$ cat config.mk
export PLATFORM = ihp-sg13g2
export DESIGN_NAME = vedic_mult8_pipe
export DESIGN_NICKNAME = d
export VERILOG_FILES = /design/src/rtl/vedic_pkg.sv /design/src/rtl/vedic_4x4.sv /design/src/rtl/vedic_mult8_pipe.sv
export SDC_FILE = /design/constraint.sdc
export NUM_CORES = 1
export LEC_CHECK = 0
export CORE_MARGIN = 20
export CORE_UTILIZATION = 35
export CTS_CLUSTER_DIAMETER = 150
export DETAILED_ROUTE_END_ITERATION = 10
export DONT_BUFFER_PORTS = 1
export HOLD_SLACK_MARGIN = 0.05
export PLACE_DENSITY = 0.58
export SLEW_MARGIN = 15
export SYNTH_ARGS = -nofsm -noshare
export SYNTH_HDL_FRONTEND = slang
export SYNTH_HIERARCHICAL = 1
export SYNTH_SLANG_ARGS = --single-unit
$ cat constraint.sdc
create_clock -name clk -period 2.35 [get_ports clk]
set_input_delay 0.3525 -clock clk [delete_from_list [all_inputs] [get_ports clk]]
set_output_delay 0.3525 -clock clk [all_outputs]
set_load 0.02 [all_outputs]
$ cat src/rtl/vedic_pkg.sv
// Shared constants, partial-product bundle and the 2x2 Urdhva cell.
package vedic_pkg;

    localparam int unsigned VM_WIDTH = 8;
    localparam int unsigned VM_PW    = 16;
    localparam int unsigned VM_HALF  = 4;

    // Four 4x4 partial products passed from the multiply stage to the combine stage
    typedef struct packed {
        logic [7:0] ll;
        logic [7:0] lh;
        logic [7:0] hl;
        logic [7:0] hh;
    } pp_t;

    // 2x2 vertical-and-crosswise cell: vertical a0b0, crosswise a1b0^a0b1, vertical a1b1
    function automatic logic [3:0] mul2x2(input logic [1:0] a, input logic [1:0] b);
        logic v0, x0, x1, c1, v1;
        v0 = a[0] & b[0];
        x0 = a[1] & b[0];
        x1 = a[0] & b[1];
        c1 = x0 & x1;
        v1 = a[1] & b[1];
        return {v1 & c1, v1 ^ c1, x0 ^ x1, v0};
    endfunction

endpackage

$ cat src/rtl/vedic_4x4.sv
// Combinational 4x4 Urdhva multiplier built from four 2x2 cells.
module vedic_4x4
    import vedic_pkg::*;
(
    input  logic [3:0] a,
    input  logic [3:0] b,
    output logic [7:0] p
);

    logic [3:0] q_ll;
    logic [3:0] q_hl;
    logic [3:0] q_lh;
    logic [3:0] q_hh;
    logic [4:0] mid;

    // Cross terms share weight 4 and are summed at 5 bits before combining
    always_comb begin
        q_ll = mul2x2(a[1:0], b[1:0]);
        q_hl = mul2x2(a[3:2], b[1:0]);
        q_lh = mul2x2(a[1:0], b[3:2]);
        q_hh = mul2x2(a[3:2], b[3:2]);
        mid  = {1'b0, q_hl} + {1'b0, q_lh};
        p    = {q_hh, q_ll} + {1'b0, mid, 2'b00};
    end

endmodule

$ cat src/rtl/vedic_mult8_pipe.sv
// Streaming 8x8 Vedic multiplier: operand, partial-product, product and output register ranks
// moving in lockstep under a single advance signal.
module vedic_mult8_pipe
    import vedic_pkg::*;
#(
    parameter int unsigned WIDTH = VM_WIDTH,
    parameter int unsigned CNT_W = 16
) (
    input  logic               clk,
    input  logic               rst_n,
    input  logic               in_valid,
    output logic               in_ready,
    input  logic [WIDTH-1:0]   in_a,
    input  logic [WIDTH-1:0]   in_b,
    output logic               out_valid,
    input  logic               out_ready,
    output logic [2*WIDTH-1:0] out_p,
    output logic [CNT_W-1:0]   done_cnt,
    output logic               act_led
);

    logic               advance;
    logic               handoff;

    logic               s1_valid_q;
    logic [WIDTH-1:0]   s1_a_q;
    logic [WIDTH-1:0]   s1_b_q;
    logic               s2_valid_q;
    pp_t                s2_pp_q;
    logic               s3_valid_q;
    logic [VM_PW-1:0]   s3_p_q;
    logic               out_valid_q;
    logic [VM_PW-1:0]   out_p_q;
    logic [CNT_W-1:0]   done_cnt_q;
    logic               act_led_q;

    logic [7:0]         ll;
    logic [7:0]         lh;
    logic [7:0]         hl;
    logic [7:0]         hh;
    pp_t                pp_d;
    logic [8:0]         mid_sum;
    logic [VM_PW-1:0]   p_d;

    vedic_4x4 u_ll (.a(s1_a_q[VM_HALF-1:0]),     .b(s1_b_q[VM_HALF-1:0]),     .p(ll));
    vedic_4x4 u_lh (.a(s1_a_q[VM_HALF-1:0]),     .b(s1_b_q[WIDTH-1:VM_HALF]), .p(lh));
    vedic_4x4 u_hl (.a(s1_a_q[WIDTH-1:VM_HALF]), .b(s1_b_q[VM_HALF-1:0]),     .p(hl));
    vedic_4x4 u_hh (.a(s1_a_q[WIDTH-1:VM_HALF]), .b(s1_b_q[WIDTH-1:VM_HALF]), .p(hh));

    // Handshake: the whole pipe moves whenever the output slot is empty or being drained
    always_comb begin
        advance = ~out_valid_q | out_ready;
        handoff = out_valid_q & out_ready;
    end

    // Combine: 9-bit middle sum so 0xFF*0xFF stays exact
    always_comb begin
        pp_d    = '{ll: ll, lh: lh, hl: hl, hh: hh};
        mid_sum = {1'b0, s2_pp_q.lh} + {1'b0, s2_pp_q.hl};
        p_d     = {s2_pp_q.hh, s2_pp_q.ll} + {3'b000, mid_sum, 4'b0000};
    end

    // Pipeline ranks; data only loads behind a valid bit so bubbles leave data untouched
    always_ff @(posedge clk) begin
        if (!rst_n) begin
            s1_valid_q  <= 1'b0;
            s1_a_q      <= '0;
            s1_b_q      <= '0;
            s2_valid_q  <= 1'b0;
            s2_pp_q     <= '0;
            s3_valid_q  <= 1'b0;
            s3_p_q      <= '0;
            out_valid_q <= 1'b0;
            out_p_q     <= '0;
        end else if (advance) begin
            s1_valid_q  <= in_valid;
            s2_valid_q  <= s1_valid_q;
            s3_valid_q  <= s2_valid_q;
            out_valid_q <= s3_valid_q;
            if (in_valid) begin
                s1_a_q <= in_a;
                s1_b_q <= in_b;
            end
            if (s1_valid_q) s2_pp_q <= pp_d;
            if (s2_valid_q) s3_p_q  <= p_d;
            if (s3_valid_q) out_p_q <= s3_p_q;
        end
    end

    // Handoff bookkeeping: wrapping product counter and LED toggle
    always_ff @(posedge clk) begin
        if (!rst_n) begin
            done_cnt_q <= '0;
            act_led_q  <= 1'b0;
        end else if (handoff) begin
            done_cnt_q <= done_cnt_q + CNT_W'(1);
            act_led_q  <= ~act_led_q;
        end
    end

    assign in_ready  = advance;
    assign out_valid = out_valid_q;
    assign out_p     = out_p_q;
    assign done_cnt  = done_cnt_q;
    assign act_led   = act_led_q;

endmodule
==> results of run 1 <==
==> layout make-up <==
cell class                 instances  area (µm²)  area share [%]
timing repair buffer              75         546            3.83
clock buffer                      17         749            5.26
clock inverter                    11        59.9           0.420
sequential                       101        4950            34.7
multi-input combinational        737        7130            50.0
inverter                          16        87.1           0.611
tie                              101         733            5.14
==> layer usage <==
metal   wire, µm  up-vias  global-route usage (%)
Metal1         -     3356                       -
Metal2     11000     2618                    12.3
Metal3     10400       69                    9.38
Metal4       317        0                       0
Metal5         0        -                       0
==> cells in the final DEF (no fill, tap or decap), drive strengths merged <==
cell,netlist,routed
buf,64,92
mux2,13,13
and4,1,1
or3,7,7
a221oi,16,16
nand2,190,190
nand3b,1,1
inv,16,27
xnor2,57,57
dfrbpq,101,101
or2,3,3
nand2b,15,15
a22oi,12,12
tiehi,1,101
nand3,81,81
and3,3,3
xor2,32,32
o21ai,39,39
a21oi,127,127
nor2b,18,18
nor4,8,8
a21o,14,14
nand4,2,2
nor2,62,62
and2,25,25
nor3,11,11
==> final timing paths <==
kind                from         end  slack [ps]  depth (start not counted)
max           s2_pp_q[8]  s3_p_q[11]         210                         11
min                rst_n   out_valid         130                          2
max reg2reg   s2_pp_q[8]  s3_p_q[11]         210                         11
min reg2reg  s2_pp_q[25]   s3_p_q[1]         290                          2
==> registers in the layout, indices dropped and copies added, names as in the netlist <==
| signal | cells |
|---|---|
| s1_b_q | 8 |
| s2_valid_q | 1 |
| out_p | 16 |
| s3_p_q | 16 |
| s1_a_q | 8 |
| s2_pp_q | 32 |
| out_valid | 1 |
| act_led | 1 |
| s3_valid_q | 1 |
| s1_valid_q | 1 |
| done_cnt | 16 |
==> critical path: stages, from the launching register on <==
cell	delay (ps)
dfrbpq_1	250
a22oi_1	170
o21ai_1	310
a21oi_1	140
a221oi_1	150
a221oi_1	130
or3_1	230
a21o_1	160
a21o_1	120
a221oi_1	160
a21oi_1	100
nor3_1	100
==> where the power goes <==
part | switching (mW) | internal, mW
Clock | 0.529 | 1.03
Combinational | 0.133 | 0.0685
Sequential | 0.0237 | 2.36
Total | 0.686 | 3.46
==> cell usage after synthesis (2+ instances only) <==
| library cell | number | area, µm² |
|---|---|---|
| inv_1 | 16 | 87.1 |
| or2_1 | 3 | 27.2 |
| nand4_1 | 2 | 21.8 |
| and3_1 | 3 | 38.1 |
| nand2b_1 | 15 | 136 |
| dfrbpq_1 | 101 | 4950 |
| and2_1 | 25 | 227 |
| nor3_1 | 10 | 90.7 |
| a21oi_1 | 121 | 1100 |
| a21o_1 | 14 | 178 |
| a22oi_1 | 12 | 130 |
| mux2_2 | 5 | 99.8 |
| buf_4 | 15 | 218 |
| nor2_1 | 61 | 443 |
| nand2_2 | 4 | 43.5 |
| buf_8 | 10 | 236 |
| a21oi_2 | 6 | 87.1 |
| xnor2_1 | 57 | 827 |
| nand2_1 | 186 | 1350 |
| xor2_1 | 32 | 464 |
| buf_16 | 6 | 272 |
| nand3_1 | 81 | 735 |
| buf_1 | 32 | 232 |
| o21ai_1 | 39 | 354 |
| or3_1 | 6 | 76.2 |
| nor4_1 | 7 | 76.2 |
| nor2b_1 | 18 | 163 |
| mux2_1 | 8 | 145 |
| a221oi_1 | 16 | 232 |
==> stage by stage <==
stage	power [mW]	util (%)	area [µm²]	setup slack, ps	instances
after floorplan	2.59	-	13900	511	1019
after global placement	2.61	36.8	13400	264	1030
after detailed placement	2.61	36.8	13400	242	1030
after CTS	4.19	39.0	14300	226	1058
after global routing	4.28	39.0	14300	17.1	1058
final	4.15	39.0	14300	207	1058
==> cell families after synthesis <==
family | after synthesis
simple gates | 427
compound gates | 208
flops | 101
xor+xnor | 89
buf+inv | 80
mux | 13
other cells | 1
==> reports/results.tsv, run 1 <==
metric	value	unit
crit_fanout	7	
root_buffer	buf_8	
powerDensity	291	nW/µm²
area_growth	8.48	%
post-route-min-period	2140	ps
viasPerCell	5.71	
final_nets	1069	
worstMarginPinSlew	333	ps
clockBufferDepth	2	
ys_ff_latch	101	
synth_ff_type	dfrbpq_1	
grt_pass1_vias	6204	
synth_comb_area_leader	simple AND/OR/NAND/NOR gates	
hold_path.class	primary input to flop	
clk_latency	300	ps
grt_first_pass_wirelength	35600	µm
ys_warn_count	7	
port_buffers	0	
ant_nets	0	
dr.first_iter.drc_count	192	
drc	0	
dpl.hpwl	17500	µm
fin_setup_tns	0	ps
synth-simple-area-share	26.8	%
ir_drop	9460	µV
yosysSeqAreaShare	37.6	%
synth_compound_area_share	15.8	%
post-route-period-util	91.2	%
vias	6043	
setup_viol	0	
synth_area_per_cell	14.3	µm²
cp.required	2520	ps
rsz0062_at_grt	false	
rows	50	
holdBufCountCts	0	
die_h	234	µm
routedWlPerCell	20.5	µm
fin_skew	13.0	ps
nFillCells	2338	
diodes	0	
violations	fanout limit	
leakagePower	1440	nW
clkTransAtPathRegs	30	ps
max_freq	467	MHz
slew_headroom	86.7	%
start_util	36.0	%
tap_cells	0	
timing.hold.ws	133	ps
syn-cell-area	13100	µm²
muxShareOfSynthArea	1.86	%
crit_type	flop to flop	
dieArea	54700	µm²
synthDistinctLibCells	37	
finalHoldViolCount	0	
die_width	234	µm
coreArea	36600	µm²
drv_fanout	1	
ioPinCount	55	
synth-xor-area-share	9.83	%
globalplace.congestion	0.513	
overflow	0	
maxCapViolCount	0	
antenna_found_initial	0	
tritoncts	built	
critPathCaptureType	flop	
status	finished with violations	
post_cts_resized	0	
dr.pass1.iters	4	
slew_viol_final	0	
drive_above_1_share	3.50	%
grt_start_max_net_pins	18	
htree_levels	4	
postCtsSetupBuffers	0	
netlist_instances	919	
wl	21700	µm
numCtsBuffers	17	
track_usage	5.34	%
startpoint_type	flop	
worstPathArrival	2320	ps
cts.sinks	101	
No activity file was read; power rests on OpenSTA's default activity.
==> run 2: changes to the inputs <==
--- a/config.mk
+++ b/config.mk
@@ -5,6 +5,7 @@
 export SDC_FILE = /design/constraint.sdc
 export NUM_CORES = 1
 export LEC_CHECK = 0
+export CORE_ASPECT_RATIO = 0.8
 export CORE_MARGIN = 20
 export CORE_UTILIZATION = 35
 export CTS_CLUSTER_DIAMETER = 150
@@ -12,6 +13,8 @@
 export DONT_BUFFER_PORTS = 1
 export HOLD_SLACK_MARGIN = 0.05
 export PLACE_DENSITY = 0.58
+export RECOVER_POWER = 25
+export REMOVE_ABC_BUFFERS = 1
 export SLEW_MARGIN = 15
 export SYNTH_ARGS = -nofsm -noshare
 export SYNTH_HDL_FRONTEND = slang
==> run 2 against run 1 <==
Compared with the run above:
- the run still ends with fanout limit unresolved
- wire length up 7.8%
- via count up 1.8%
- sequential share of layout area shrank 0.13 points
- non-clock buffer count increased by 5
- utilization shrank 0.13 points
- combinational power is 3% higher
- cell area grew 0.38%
- total power rose by 0.10%
==> reports/results.tsv, run 2 (synthesized netlist as in run 1, its figures left out) <==
metric	value	unit
wl_metal2	12200	µm
post-route-min-period	2090	ps
routedWlPerCell	22.0	µm
maxCapViolCount	0	
fin_skew	6.26	ps
finalHoldViolCount	0	
dpl.hpwl	18700	µm
tap_cells	0	
track_usage	5.76	%
path_buf_inv	1	
slew_headroom	88.4	%
reg2reg_depth	12	
route.metal3.wl	10900	µm
max_freq	478	MHz
worstMarginPinSlew	291	ps
ant_nets	0	
viasPerCell	5.78	
grt_pass1_vias	6153	
reg2reg_from	s2_pp_q[8]	
top_register	s2_pp_q	
hold_path_depth	2	
port_buffers	0	
startpoint_type	flop	
dr.first_iter.drc_count	223	
clockBufferDepth	2	
worstPathArrival	2270	ps
status	finished with violations	
drv_fanout	1	
layout_commonest_cell	nand2_1	
crit_fanout	8	
tritoncts	built	
slew_viol_final	0	
crit_type	flop to flop	
wl_metal4	264	µm
grt_first_pass_wirelength	37800	µm
reg2reg_to	s3_p_q[15]	
holdBufCountCts	0	
fin_setup_tns	0	ps
post-route-period-util	89.1	%
antenna_found_initial	0	
diodes	0	
critPathMaxStageDelay	250	ps
worstHoldStart	rst_n	
powerDensity	290	nW/µm²
setup_viol	0	
vias	6149	
ir_drop	3330	µV
root_buffer	buf_8	
clk_latency	300	ps
die_width	257	µm
dr.pass1.iters	4	
dieArea	54800	µm²
final_cell_mix	nand2_1, a21oi_1, dfrbpq_1, tiehi, nand3_1	
cp.required	2530	ps
total_power	4.15	mW
grt_start_max_net_pins	18	
cts.sinks	101	
drc	0	
reg2reg_slack	260	ps
overflow	0	
drive_above_1_share	3.67	%
violations	fanout limit	
post_cts_resized	0	
numCtsBuffers	17	
area_growth	8.89	%
die_h	213	µm
leakagePower	1450	nW
crit_family	compound AO/OA/AOI/OAI gates	
ioPinCount	55	
wl	23400	µm
clkTransAtPathRegs	30	ps
largest_reg_flops	32	
htree_levels	4	
start_util	35.7	%
globalplace.congestion	0.485	
rsz0062_at_grt	false	
crit_path_cell_trace	a22oi_1 > o21ai_1 > buf_8 > a21oi_2 > nor3_2 > mux2_2 > a21oi_2 > nor4_2 > a221oi_1 > nor4_1 > xnor2_1 > a21oi_1	
critPathCaptureType	flop	
coreArea	36800	µm²
cp_common_cell	a21oi_2	
worstHoldEndpoint	s3_p_q[11]	
hold_path.class	primary input to flop	
slowest_stage	dfrbpq_1	
rows	45	
final_nets	1074	
run 2: what timing repair did:
item                       CTS  global route
setup endpoints to repair    0             2
setup buffers                0             1
hold endpoints to repair     0             0
run 2: how the worst max path moves through the flow:
stage | start | to | slack (ps) | cells past startpoint
after floorplan | out_ready | s2_pp_q[0] | 100 | 5
after global routing | s2_pp_q[8] | s3_p_q[15] | 90 | 12
final | s2_pp_q[8] | s3_p_q[15] | 260 | 12
after CTS | s2_pp_q[8] | s3_p_q[15] | 180 | 11
after detailed placement | s2_pp_q[8] | s3_p_q[14] | 180 | 11
after global placement | s2_pp_q[8] | s3_p_q[14] | 260 | 11
run 2: final cells by class:
cell class | count | area (µm²)
Tie cell | 101 | 733
Clock inverter | 11 | 59.9
Inverter | 16 | 87.1
Sequential cell | 101 | 4950
Fill cell | 2381 | 22500
Clock buffer | 17 | 749
Multi-Input combinational cell | 737 | 7130
Timing Repair Buffer | 80 | 601
run 2: power by group:
group	total (mW)	internal [mW]	switching, mW
Combinational	0.208	0.0694	0.139
Sequential	2.38	2.36	0.0223
Clock	1.56	1.03	0.528
run 2: worst register-to-register path, delay by kind of cell (launching register included):
kind,cells,stage delay [ps]
flip-flops,1,250
AO/OA/AOI/OAI,6,640
buffers and inverters,1,120
multiplexers,1,190
AND/OR/NAND/NOR,3,620
XOR/XNOR,1,130
run 2: through the flow:
stage | util [%] | cells | setup WS, ps | hold slack [ps] | area, µm²
5_1_grt | 38.9 | 1063 | 88.0 | 125 | 14300
3_3_place_gp | 36.6 | 1034 | 263 | 284 | 13500
3_5_place_dp | 36.6 | 1034 | 179 | 285 | 13500
6_report | 38.9 | 1063 | 256 | 143 | 14300
4_1_cts | 38.8 | 1062 | 179 | 120 | 14300
2_1_floorplan | - | 955 | 98.7 | 266 | 12900
run 2: metal layers:
metal	track usage [%]	share of wire, %	up-vias
Metal3	9.84	46	61
Metal5	0	0	-
Metal2	13.6	52	2718
Metal1	-	-	3370
Metal4	0	1.1	0
==> run 3: changes to the inputs <==
--- a/config.mk
+++ b/config.mk
@@ -5,12 +5,14 @@
 export SDC_FILE = /design/constraint.sdc
 export NUM_CORES = 1
 export LEC_CHECK = 0
+export ABC_AREA = 1
 export CORE_ASPECT_RATIO = 0.8
 export CORE_MARGIN = 20
 export CORE_UTILIZATION = 35
 export CTS_CLUSTER_DIAMETER = 150
 export DETAILED_ROUTE_END_ITERATION = 10
 export DONT_BUFFER_PORTS = 1
+export GPL_TIMING_DRIVEN = 0
 export HOLD_SLACK_MARGIN = 0.05
 export PLACE_DENSITY = 0.58
 export RECOVER_POWER = 25
==> run 3 against run 2 <==
Compared with the run above:
- the run still ends with fanout limit unresolved
- combinational power increased by 63%
- synthesized area decreased by 13%
- first-iteration DRC count decreased by 21%
- sequential power increased by 3%
- critical path depth increased by 20
- largest cell class unchanged
- highest routed layer unchanged
==> reports/results.tsv, run 3 <==
metric	value	unit
crit_fanout	4	
crit_type	flop to flop	
layout_commonest_cell	nand2_1	
tritoncts	built	
post-route-min-period	2020	ps
dpl.hpwl	15000	µm
fin_skew	10.6	ps
critPathCaptureType	flop	
grt_pass1_vias	5406	
rsz0062_at_grt	false	
hold_path.class	primary input to flop	
timing.hold.ws	158	ps
total_power	4.37	mW
synth_ff_type	dfrbpq_1	
grt_start_max_net_pins	83	
port_buffers	0	
htree_levels	4	
postCtsSetupBuffers	0	
worstMarginPinSlew	250	ps
slowest_stage	dfrbpq_1	
design_area	13100	µm²
post_cts_resized	0	
cp_common_cell	inv_2	
antenna_found_initial	0	
syn-cell-area	11400	µm²
startpoint_type	flop	
critPathMaxStageDelay	260	ps
overflow	0	
die_width	242	µm
synthDistinctLibCells	22	
coreArea	31200	µm²
track_usage	5.54	%
final_cell_mix	nand2_1, a21oi_1, inv_1	
cp.required	2530	ps
ys_top_cells_by_area	dfrbpq_1, a21oi_1, o21ai_1, nand2_1, xor2_1	
max_freq	495	MHz
diodes	0	
wl	19500	µm
setup_viol	0	
yosysTopAreaCellShare	43.4	%
tap_cells	0	
maxCapViolCount	0	
dr.first_iter.drc_count	176	
drv_fanout	1	
worstPathArrival	2200	ps
post-route-period-util	85.9	%
synth_largest_area_cell	dfrbpq_1	
start_util	36.5	%
synth_area_per_cell	13.9	µm²
die_h	201	µm
largest_reg_flops	32	
netlist_instances	821	
area_growth	14.8	%
final_nets	982	
numCtsBuffers	17	
holdBufCountCts	0	
synth_common_cells	a21oi_1, nand2_1, dfrbpq_1, inv_1, o21ai_1	
cts.sinks	101	
place_inst	943	
dpl_cell_area	12300	µm²
ir_drop	5630	µV
dieArea	48700	µm²
yosysSeqAreaShare	43.4	%
clockBufferDepth	2	
rows	41	
grt_first_pass_wirelength	31700	µm
final_util	42.0	%
leakagePower	1170	nW
ys_warn_count	7	
pre_cts_ws	316	ps
dr.pass1.iters	4	
vias	5139	
drc	0	
stdcell_count	971	
top_register	s2_pp_q	
drive_above_1_share	11.3	%
clkTransAtPathRegs	30	ps
ioPinCount	55	
fin_setup_tns	0	ps
globalplace.congestion	0.499	
viasPerCell	5.29	
clk_latency	300	ps
nFillCells	1998	
powerDensity	334	nW/µm²
routedWlPerCell	20.0	µm
root_buffer	buf_8	
slew_viol_final	0	
status	finished with violations	
finalHoldViolCount	0	
setup_ws	332	ps
slew_headroom	90.0	%
ant_nets	0	
ys_ff_latch	101	
violations	fanout limit	
[run 3: report_power, final]
group / internal, mW / switching [mW]
Combinational: 0.126 / 0.212
Clock: 1.03 / 0.533
Sequential: 2.42 / 0.0393
[run 3: layout make-up]
| class | count | area (µm²) | share of cell area, % |
|---|---|---|---|
| clock buffer | 17 | 749 | 5.73 |
| clock inverter | 11 | 59.9 | 0.458 |
| inverter | 108 | 613 | 4.69 |
| multi-input combinational | 584 | 5620 | 43.0 |
| sequential | 101 | 4950 | 37.8 |
| tie | 101 | 733 | 5.60 |
| timing repair buffer | 49 | 356 | 2.72 |
[run 3: cells by family (layout without fill, tap and decap cells)]
group	Yosys count	in the layout	synth area share, %
AOI/OAI and AO/OA	201	201	16.0
xor gates and xnor gates	69	69	8.79
buffers and inverters	135	185	7.11
DFF	101	101	43.4
other	1	101	0.0637
and+or+nand+nor	314	314	24.6
[run 3: metal layers]
metal	vias up	global-route usage (%)	routed length, µm
Metal1	2915	-	-
Metal2	2201	12.1	9610
Metal3	23	10.3	9690
Metal4	0	0	157
Metal5	-	0	0
[run 3: path summary, 6_finish.rpt]
kind              slack [ps]  cells after the start         from            to
setup / recovery         330                     32    out_valid  done_cnt[15]
hold / removal           160                      2        rst_n     s1_b_q[6]
setup reg to reg         330                     32    out_valid  done_cnt[15]
hold reg to reg          290                      2  s2_pp_q[27]     s3_p_q[3]
[run 3: critical path, delay by kind of cell (launching register included)]
kind,cells,cell delay [ps]
simple gates,16,900
buf+inv,14,590
compound gates,2,130
flops,1,260
